==> config.mk <==
export PLATFORM = ihp-sg13g2
export DESIGN_NAME = round_sat_pipe
export DESIGN_NICKNAME = d
export VERILOG_FILES = /design/src/rtl/round_pkg.sv /design/src/rtl/round_core.sv /design/src/rtl/round_sat_pipe.sv
export SDC_FILE = /design/constraint.sdc
export NUM_CORES = 1
export LEC_CHECK = 0
export BUFFER_PORTS_ARGS = -buffer_cell sg13g2_buf_2
export CAP_MARGIN = 10
export CORE_AREA = 20 20 98 101
export CTS_CLUSTER_DIAMETER = 30
export DETAILED_ROUTE_END_ITERATION = 6
export DIE_AREA = 0 0 118 121
export PLACE_DENSITY_LB_ADDON = 0.1
export SLEW_MARGIN = 20
export SYNTH_ARGS = -nofsm -noshare
export SYNTH_HDL_FRONTEND = slang
export SYNTH_SLANG_ARGS = --single-unit
export TNS_END_PERCENT = 50
==> constraint.sdc <==
create_clock -name clk -period 1.2 [get_ports clk]
set_clock_uncertainty 0.05 [all_clocks]
set_input_delay 0.3 -clock clk [delete_from_list [all_inputs] [get_ports clk]]
set_output_delay 0.3 -clock clk [all_outputs]
set_load 0.02 [all_outputs]
==> src/rtl/round_pkg.sv <==
// Shared rounding-mode type and the round-up decision used by round_core.
package round_pkg;

    typedef enum logic [1:0] {
        RND_TRUNC     = 2'b00,
        RND_HALF_UP   = 2'b01,
        RND_HALF_EVEN = 2'b10,
        RND_RSVD      = 2'b11
    } round_mode_t;

    // r: first dropped bit, s: OR of the remaining dropped bits, l: lsb kept.
    function automatic logic rnd_inc(input round_mode_t mode, input logic r,
                                     input logic s, input logic l);
        logic inc;
        case (mode)
            RND_TRUNC:     inc = 1'b0;
            RND_HALF_EVEN: inc = r & (s | l);
            default:       inc = r;   // RND_RSVD behaves as half-up
        endcase
        return inc;
    endfunction

endpackage

==> src/rtl/round_core.sv <==
// Combinational round of an unsigned fixed-point magnitude to an integer, with carry-out.
module round_core
    import round_pkg::*;
#(
    parameter int IN_W   = 17,
    parameter int FRAC_W = 4
) (
    input  logic [IN_W-1:0]        data,
    input  round_mode_t            mode,
    output logic [IN_W-FRAC_W-1:0] res,
    output logic                   ovf
);

    localparam int OUT_W = IN_W - FRAC_W;

    logic             inc;
    logic [OUT_W:0]   sum;

    assign inc = rnd_inc(mode, data[FRAC_W-1], |data[FRAC_W-2:0], data[FRAC_W]);
    // One extra bit so that rounding 0x..FFF upward shows up as a carry.
    assign sum = {1'b0, data[IN_W-1:FRAC_W]} + {{OUT_W{1'b0}}, inc};
    assign res = sum[OUT_W-1:0];
    assign ovf = sum[OUT_W];

endmodule

==> src/rtl/round_sat_pipe.sv <==
// Two-stage round/saturate pipeline with valid/ready on both sides.
// ROUND_SAT_PIPE_SAT_EN: clamp on overflow and count clamped outputs; otherwise wrap.
module round_sat_pipe
    import round_pkg::*;
#(
    parameter int IN_W   = 17,
    parameter int FRAC_W = 4,
    parameter int CNT_W  = 8
) (
    input  logic                   clk,
    input  logic                   rst,
    input  logic                   in_valid,
    output logic                   in_ready,
    input  logic [IN_W-1:0]        in_data,
    input  logic [1:0]             in_mode,
    output logic                   out_valid,
    input  logic                   out_ready,
    output logic [IN_W-FRAC_W-1:0] out_data,
    output logic                   out_sat,
    output logic [CNT_W-1:0]       sat_count
);

    localparam int OUT_W = IN_W - FRAC_W;

    function automatic logic [OUT_W-1:0] sat_fn(input logic [OUT_W-1:0] res, input logic ovf);
`ifdef ROUND_SAT_PIPE_SAT_EN
        return ovf ? {OUT_W{1'b1}} : res;
`else
        return res;
`endif
    endfunction

    logic              vld_p1, vld_p2;
    logic [IN_W-1:0]   data_p1;
    round_mode_t       mode_p1;
    logic [OUT_W-1:0]  res_p1;
    logic              ovf_p1;
    logic              adv_p1, adv_p2;

    assign adv_p2    = !vld_p2 || out_ready;
    assign adv_p1    = !vld_p1 || adv_p2;
    assign in_ready  = adv_p1;
    assign out_valid = vld_p2;

    // S1: capture sample and its mode
    always_ff @(posedge clk) begin
        if (rst) begin
            vld_p1 <= 1'b0;
        end else if (adv_p1) begin
            vld_p1 <= in_valid;
        end
    end

    always_ff @(posedge clk) begin
        if (adv_p1 && in_valid) begin
            data_p1 <= in_data;
            mode_p1 <= round_mode_t'(in_mode);
        end
    end

    round_core #(.IN_W(IN_W), .FRAC_W(FRAC_W)) u_core (
        .data (data_p1),
        .mode (mode_p1),
        .res  (res_p1),
        .ovf  (ovf_p1)
    );

    // S2: output register, held while the consumer stalls
    always_ff @(posedge clk) begin
        if (rst) begin
            vld_p2   <= 1'b0;
            out_data <= '0;
        end else if (adv_p2) begin
            vld_p2 <= vld_p1;
            if (vld_p1) begin
                out_data <= sat_fn(res_p1, ovf_p1);
            end
        end
    end

`ifdef ROUND_SAT_PIPE_SAT_EN
    always_ff @(posedge clk) begin
        if (rst) begin
            out_sat <= 1'b0;
        end else if (adv_p2 && vld_p1) begin
            out_sat <= ovf_p1;
        end
    end

    always_ff @(posedge clk) begin
        if (rst) begin
            sat_count <= '0;
        end else if (vld_p2 && out_ready && out_sat && (sat_count != {CNT_W{1'b1}})) begin
            sat_count <= sat_count + 1'b1;
        end
    end
`else
    assign out_sat   = 1'b0;
    assign sat_count = '0;
`endif

endmodule

==> results of run 1 <==
[cell type report]
class / instances / area (sq um) / share of cell area [%]
Clock inverter: 6 / 32.7 / 0.832
Timing Repair Buffer: 57 / 557 / 14.2
Sequential cell: 34 / 1670 / 42.5
Tie cell: 43 / 312 / 7.95
Inverter: 6 / 32.7 / 0.832
Clock buffer: 9 / 131 / 3.33
Multi-Input combinational cell: 96 / 1190 / 30.4
[metal layers]
layer	up-vias	share of wire, %	global-route usage, %
Metal1	719	-	-
Metal2	555	54	15.3
Metal3	11	45	9.03
Metal4	0	0.58	0
Metal5	-	0	0
[registers in the layout, indices dropped and copies added, names as in the netlist]
register	cells
out_valid	1
vld_p1	1
out_data	13
mode_p1	2
data_p1	17
[placed cells by master, fill, tap and decap left out, types with 2 or more instances in the layout]
| master | count |
|---|---|
| sg13g2_or3_1 | 2 |
| sg13g2_nor3_1 | 9 |
| sg13g2_buf_8 | 4 |
| sg13g2_a21oi_1 | 14 |
| sg13g2_inv_1 | 12 |
| sg13g2_buf_4 | 10 |
| sg13g2_and4_1 | 8 |
| sg13g2_mux2_2 | 9 |
| sg13g2_buf_1 | 13 |
| sg13g2_dfrbpq_1 | 33 |
| sg13g2_nand2_1 | 2 |
| sg13g2_tiehi | 34 |
| sg13g2_buf_2 | 39 |
| sg13g2_nor4_1 | 3 |
| sg13g2_o21ai_1 | 14 |
| sg13g2_mux2_1 | 10 |
| sg13g2_tielo | 9 |
| sg13g2_and2_1 | 4 |
| sg13g2_xnor2_1 | 5 |
| sg13g2_nand3b_1 | 6 |
[power breakdown]
group | internal [mW] | switching (mW)
clock | 0.289 | 0.278
combinational | 0.151 | 0.147
sequential | 1.64 | 0.0464
[kinds of logic (layout without fill, tap and decap cells)]
group           count (synthesis)  after routing  share of synthesized area [%]
simple gates                   42             42                           15.5
other cells                     2             43                          0.467
flops                          34             34                           53.6
buf+inv                        23             78                           7.59
mux                            19             19                           11.6
compound gates                 30             30                           8.93
xor+xnor                        5              5                           2.34
[final timing paths]
| check | startpoint | end | slack (ns) |
|---|---|---|---|
| setup reg to reg | data_p1[6] | out_data[7] | 0.05 |
| hold / removal | rst | vld_p1 | 0.17 |
| hold reg to reg | out_data[1] | out_data[1] | 0.28 |
| setup / recovery | data_p1[6] | out_data[7] | 0.05 |
[through the flow]
| step | setup TNS [ns] | total power, mW | utilization, % | setup slack (ns) | hold slack (ns) |
|---|---|---|---|---|---|
| after floorplan | 0 | 1.90 | - | 0.0346 | 0.264 |
| after global placement | 0 | 1.98 | 63.4 | 0.0444 | 0.268 |
| after detailed placement | -0.00661 | 1.99 | 63.4 | -0.00573 | 0.272 |
| after CTS | 0 | 2.56 | 66.2 | 0.0163 | 0.160 |
| after global routing | -0.0433 | 2.65 | 66.8 | -0.0317 | 0.156 |
| final | 0 | 2.55 | 66.8 | 0.0466 | 0.166 |
[timing repair]
| action | 4_1_cts | 5_1_grt |
|---|---|---|
| gates resized for setup | 0 | 2 |
| setup buffers | 0 | 3 |
| setup endpoints to repair | 0 | 5 |
| hold buffers | 0 | 0 |
==> Flow_metrics.wiki, run 1 <==
{| class="wikitable"
! Metric !! Value
|-
| Remaining max-slew budget at the tightest pin || between 90% and 100%
|-
| Antenna diodes || 0
|-
| Clock buffer count from CTS || 9
|-
| Overall overflow remaining after global route || 0
|-
| Minimum period implied by the final worst setup slack || ~1.2 ns
|-
| Area share of the largest cell type after synthesis || a little over half
|-
| Net count of the finished layout || 270
|-
| Number of primary I/O pins || between 40 and 50
|-
| Via count of the first global-routing pass || 1,424
|-
| Sequential-to-total area share from yosys stat || approximately 54%
|-
| Gate Count Post-Synth || ~160
|-
| Leading cell types by count after synthesis || sg13g2_dfrbpq_1 (34), sg13g2_a21oi_1 (14), sg13g2_o21ai_1 (14)
|-
| Routed length on Metal4 || ~32 um
|-
| H-tree lvl count || 3
|-
| Total wire length || ~5500 um
|-
| Syn_area_per_cell || around 20 sq um
|-
| Root Buffer || sg13g2_buf_4
|-
| Number of routed nets with antenna violations || 0
|-
| Post-synthesis sequential element count || 34
|-
| Status || finished, final reports clean
|-
| Number of cells traversed by the worst register-to-register path || 7
|-
| Max-cap violations || 0
|-
| Endpoint type of the worst setup path || register
|-
| Synthesis-to-finish area growth || 26.3%
|-
| Routability-driven placement congestion ratio || between 0.5 and 0.6
|-
| Final count of negative-setup-slack endpoints || 0
|-
| Worst path most repeated cell || sg13g2_buf_1
|-
| Distinct cell type count of the synthesized netlist || 31
|-
| Crit path arrival time || approximately 1.2 ns
|-
| Worst EP required || around 1.3 ns
|-
| Largest cells by area after synthesis || sg13g2_dfrbpq_1 (54%), sg13g2_mux2_1 (5.8%), sg13g2_mux2_2 (5.8%)
|-
| Buffers and inverters on the worst path || 3
|-
| Delay of the slowest critical-path stage || about 0.19 ns
|-
| DRC || 0
|-
| Final standard cell count with taps included and fillers excluded || approximately 250
|-
| Core outline area || 5880 sq um
|-
| Crit-path slowest cell || sg13g2_dfrbpq_1
|-
| CP Launch Type || register
|-
| Initial antenna violation count || 0
|-
| Final Hold Violating Endpoints || 0
|-
| Count of buffers from port buffering || 37
|-
| Maximum resistive drop on vdd || ~0.0076 V
|-
| Ratio of cells with drive above 1 in the final layout || 26.7%
|-
| Class of the tightest hold or removal check || primary input to register
|-
| Post-route cell area || between 3000 and 4000 sq um
|-
| Insertion delay of the later-clocked pin in the worst-skew pair || 0.23 ns
|-
| Via density per instance || a little over 5
|-
| FP Rows || 20
|-
| DRT iter0 DRCs || 68
|-
| Cell taking the most area after synthesis || sg13g2_dfrbpq_1
|-
| FILL cells || 300
|-
| Worst Max-Slew Pin Slew || 0.173 ns
|-
| Instance area after placement || roughly 3700 sq um
|-
| Top FF cell, synth || sg13g2_dfrbpq_1
|-
| Final clock period utilization by the worst path || 96.1%
|-
| Synthesis warning total || 1
|-
| Leakage Power || around 140 nW
|-
| First-pass iteration count of the detailed router || 4
|-
| Count leader, synth || sg13g2_dfrbpq_1
|-
| Detailed Place HPWL || between 4000 and 5000 um
|-
| Dominant delay contributor by cell family on the critical path || simple AND/OR/NAND/NOR gates
|-
| Wire length per cell after detailed routing || around 22 um
|-
| Post-synthesis instance area || a little over 3000 sq um
|-
| Number of slew-limit violations in the final report || 0
|-
| Max-fanout violation count || 0
|-
| Highest Clock Rate || about 870 MHz
|-
| Min-Delay Path Depth || 2
|-
| Maximum clock path buffer count || 2
|-
| Die width || 118 um
|-
| Max Fanout on Critical Path || 2
|-
| Instance count on the critical path || 7
|-
| Die Area || between 10,000 and 15,000 sq um
|-
| Die Y-Extent || around 120 um
|-
| Initial Util || between 50% and 60%
|-
| Crit-path cells || nand4_1 -> buf_4 -> nor4_2 -> buf_1 -> buf_1 -> a21oi_1 -> nor3_1
|-
| Routed length on Metal2 || between 2000 and 3000 um
|-
| Total via count in the routed design || ~1,300
|-
| Metal3 wire length || roughly 2500 um
|-
| Clk sink count || 34
|-
| Aggregate global-route resource usage || under 10%
|-
| Maximum number of pins on one net before global-route repair || 9
|-
| Worst-path clk slew || 0.04 ns
|-
| Count of inserted tapcells || 0
|-
| Class of the most critical setup path || register to register
|-
| Placed cells || around 230
|-
| Power density of the placed cells || 649 nW/um^2
|-
| Global-route wire length before repair || 8810 um
|-
| CTS tree || done
|}
(Power assumes the default switching activity.)
==> inputs of run 2 (changes only) <==
--- a/config.mk
+++ b/config.mk
@@ -7,11 +7,12 @@
 export LEC_CHECK = 0
 export BUFFER_PORTS_ARGS = -buffer_cell sg13g2_buf_2
 export CAP_MARGIN = 10
-export CORE_AREA = 20 20 98 101
+export CORE_AREA = 20 20 95 98
 export CTS_CLUSTER_DIAMETER = 30
 export DETAILED_ROUTE_END_ITERATION = 6
-export DIE_AREA = 0 0 118 121
+export DIE_AREA = 0 0 115 118
 export PLACE_DENSITY_LB_ADDON = 0.1
+export SETUP_SLACK_MARGIN = 0.15
 export SLEW_MARGIN = 20
 export SYNTH_ARGS = -nofsm -noshare
 export SYNTH_HDL_FRONTEND = slang
==> constraint.sdc (replaced) <==
create_clock -name clk -period 1.4 [get_ports clk]
set_clock_uncertainty 0.05 [all_clocks]
set_input_delay 0.35 -clock clk [delete_from_list [all_inputs] [get_ports clk]]
set_output_delay 0.35 -clock clk [all_outputs]
set_load 0.02 [all_outputs]
==> run 2 against run 1 <==
Effect of this change: routed wire length fell by 2.0%; sequential power fell by 14%; final cell count fell by 4.0%; via count fell by 2.4%; critical path depth fell by 3; final area fell by 2.9%; critical endpoint is now in_ready; largest power group unchanged; highest routed layer unchanged.
==> Flow_metrics.wiki, run 2 (same netlist as run 1, synthesis figures left out) <==
{| class="wikitable"
! Metric !! Value
|-
| Net count of the finished layout || 260
|-
| Net switching fraction of the power || approximately 18%
|-
| Worst Max-Slew Pin Slew || 0.181 ns
|-
| FP Rows || 19
|-
| Routability-driven placement congestion ratio || ~0.53
|-
| Final clock period utilization by the worst path || 84.4%
|-
| Minimum period implied by the final worst setup slack || about 1.2 ns
|-
| Total wire length || ~5400 um
|-
| Initial antenna violation count || 0
|-
| FILL cells || about 240
|-
| Synthesis-to-finish area growth || 22.7%
|-
| Class of the most critical setup path || primary input to output pin
|-
| Final Hold Violating Endpoints || 0
|-
| Initial Util || between 50% and 60%
|-
| Ratio of cells with drive above 1 in the final layout || a little over a quarter
|-
| Count of inserted tapcells || 0
|-
| Class of the tightest hold or removal check || primary input to register
|-
| Overall power consumption || ~2.2 mW
|-
| Max Fanout on Critical Path || 4
|-
| Via count of the first global-routing pass || roughly 1,300
|-
| Placed cells || 225
|-
| Routed length on Metal2 || ~3000 um
|-
| RSZ-0062 raised after global routing || true
|-
| Worst slack after detailed placement || between 0.09 and 0.1 ns
|-
| Count of buffers from port buffering || 37
|-
| Clk sink count || 34
|-
| Top reg by flops || data_p1
|-
| Endpoint type of the worst setup path || output pin
|-
| Insertion delay of the later-clocked pin in the worst-skew pair || 0.22 ns
|-
| Flip-flop count of the largest register after layout || 17
|-
| Core outline area || roughly 5300 sq um
|-
| Aggregate global-route resource usage || slightly below 6%
|-
| Die Y-Extent || about 120 um
|-
| Crit path arrival time || approximately 0.78 ns
|-
| Smallest setup slack after layout || approximately 0.22 ns
|-
| Die width || ~120 um
|-
| Metal3 wire length || approximately 2300 um
|-
| Setup tns final || 0 ns
|-
| Post-route cell area || 3810 sq um
|-
| Number of primary I/O pins || 47
|-
| Routed length on Metal4 || around 110 um
|-
| Internal power of the cells || ~1.8 mW
|-
| Max-fanout violation count || 0
|-
| Via density per instance || 5.20
|-
| Worst-path clk slew || roughly 0.040 ns
|-
| DRC || 0
|-
| Part of the power in the clock network || 22.2%
|-
| Overall overflow remaining after global route || 0
|-
| DRT iter0 DRCs || between 40 and 50
|-
| Root Buffer || sg13g2_buf_4
|-
| Highest Clock Rate || between 800 and 900 MHz
|-
| Max-cap violations || 0
|-
| H-tree lvl count || 3
|-
| Number of slew-limit violations in the final report || 0
|-
| Number of routed nets with antenna violations || 0
|-
| Detailed Place HPWL || around 4400 um
|-
| Instance area after placement || between 3000 and 4000 sq um
|-
| Reg2reg setup slack || 0.24 ns
|-
| Most frequent cells in the layout || sg13g2_buf_2 (40), sg13g2_tiehi (34), sg13g2_dfrbpq_1 (33)
|-
| Maximum number of pins on one net before global-route repair || 9
|-
| Most common library cell in the layout ignoring fill and taps || sg13g2_buf_2
|-
| Largest registers || data_p1: 17 flops, out_data: 13 flops, mode_p1: 2 flops
|-
| Status || finished, final reports clean
|-
| Global-route wire length before repair || around 8400 um
|-
| Net switching power of the design || slightly below 400 uW
|-
| Maximum resistive drop on vdd || just under 0.005 V
|-
| First-pass iteration count of the detailed router || 4
|-
| Leakage Power || around 120 nW
|-
| Total via count in the routed design || 1,254
|-
| Final count of negative-setup-slack endpoints || 0
|-
| Remaining max-slew budget at the tightest pin || 92.8%
|-
| Relative contribution of combinational cells to total power || 10.7%
|-
| Worst EP required || 1.00 ns
|-
| Clock buffer count from CTS || 9
|-
| Final standard cell count with taps included and fillers excluded || ~240
|-
| CTS tree || done
|-
| Antenna diodes || 0
|-
| Power density of the placed cells || around 570 nW/um^2
|-
| CP Launch Type || primary input
|-
| Maximum clock path buffer count || 2
|-
| Die Area || approximately 14,000 sq um
|-
| Wire length per cell after detailed routing || 22.3 um
|-
| Post-cts hold buffer count || 0
|-
| Sequential group share of total power || approximately two thirds
|}
[run 2: cell count changes in the layout (fill, tap and decap cells not counted), sizes merged]
| cell | change |
|---|---|
| buf | -10 |
[run 2: area by class of cell]
cell class                      instances  area [sq um]  area share [%]
Multi-Input combinational cell         96          1190            31.3
Sequential cell                        34          1670            43.7
Clock inverter                          6          32.7           0.857
Timing Repair Buffer                   47           445            11.7
Inverter                                6          32.7           0.857
Tie cell                               43           312            8.19
Clock buffer                            9           131            3.43
[run 2: what timing repair did]
item	4_1_cts	5_1_grt
endpoints found under the setup margin	0	5
setup buffers	0	1
resized for setup	0	1
[run 2: per-stage QoR]
| step | utilization (%) | hold WS [ns] |
|---|---|---|
| after global routing | 71.3 | 0.212 |
| after CTS | 71.2 | 0.225 |
| after floorplan | - | 0.264 |
| after detailed placement | 68.1 | 0.265 |
| after global placement | 68.1 | 0.257 |
| final | 71.3 | 0.236 |
[run 2: layer usage]
layer	part of all wire, %	GRT usage, %	up-vias
Metal5	0	0	-
Metal1	-	-	698
Metal2	56	14.9	535
Metal3	42	9.09	21
Metal4	2.1	0	0
[run 2: power groups by stage]
stage / logic [mW] / clock network (mW) / registers (mW)
after floorplan: 0.161 / 0 / 1.46
after global placement: 0.221 / 0 / 1.46
after detailed placement: 0.229 / 0 / 1.46
after CTS: 0.230 / 0.490 / 1.45
after global routing: 0.255 / 0.540 / 1.46
final: 0.231 / 0.478 / 1.45
[run 2: final timing paths]
kind,from,endpoint,cells after the start
setup / recovery,out_ready,in_ready,4
hold / removal,rst,out_valid,2
setup reg to reg,data_p1[6],out_data[9],5
hold reg to reg,out_data[1],out_data[1],2
[run 2: worst max-delay path, cell delays in order]
cell	delay [ns]
sg13g2_buf_2	0.06
sg13g2_nand2b_2	0.11
sg13g2_or2_2	0.15
sg13g2_buf_2	0.11
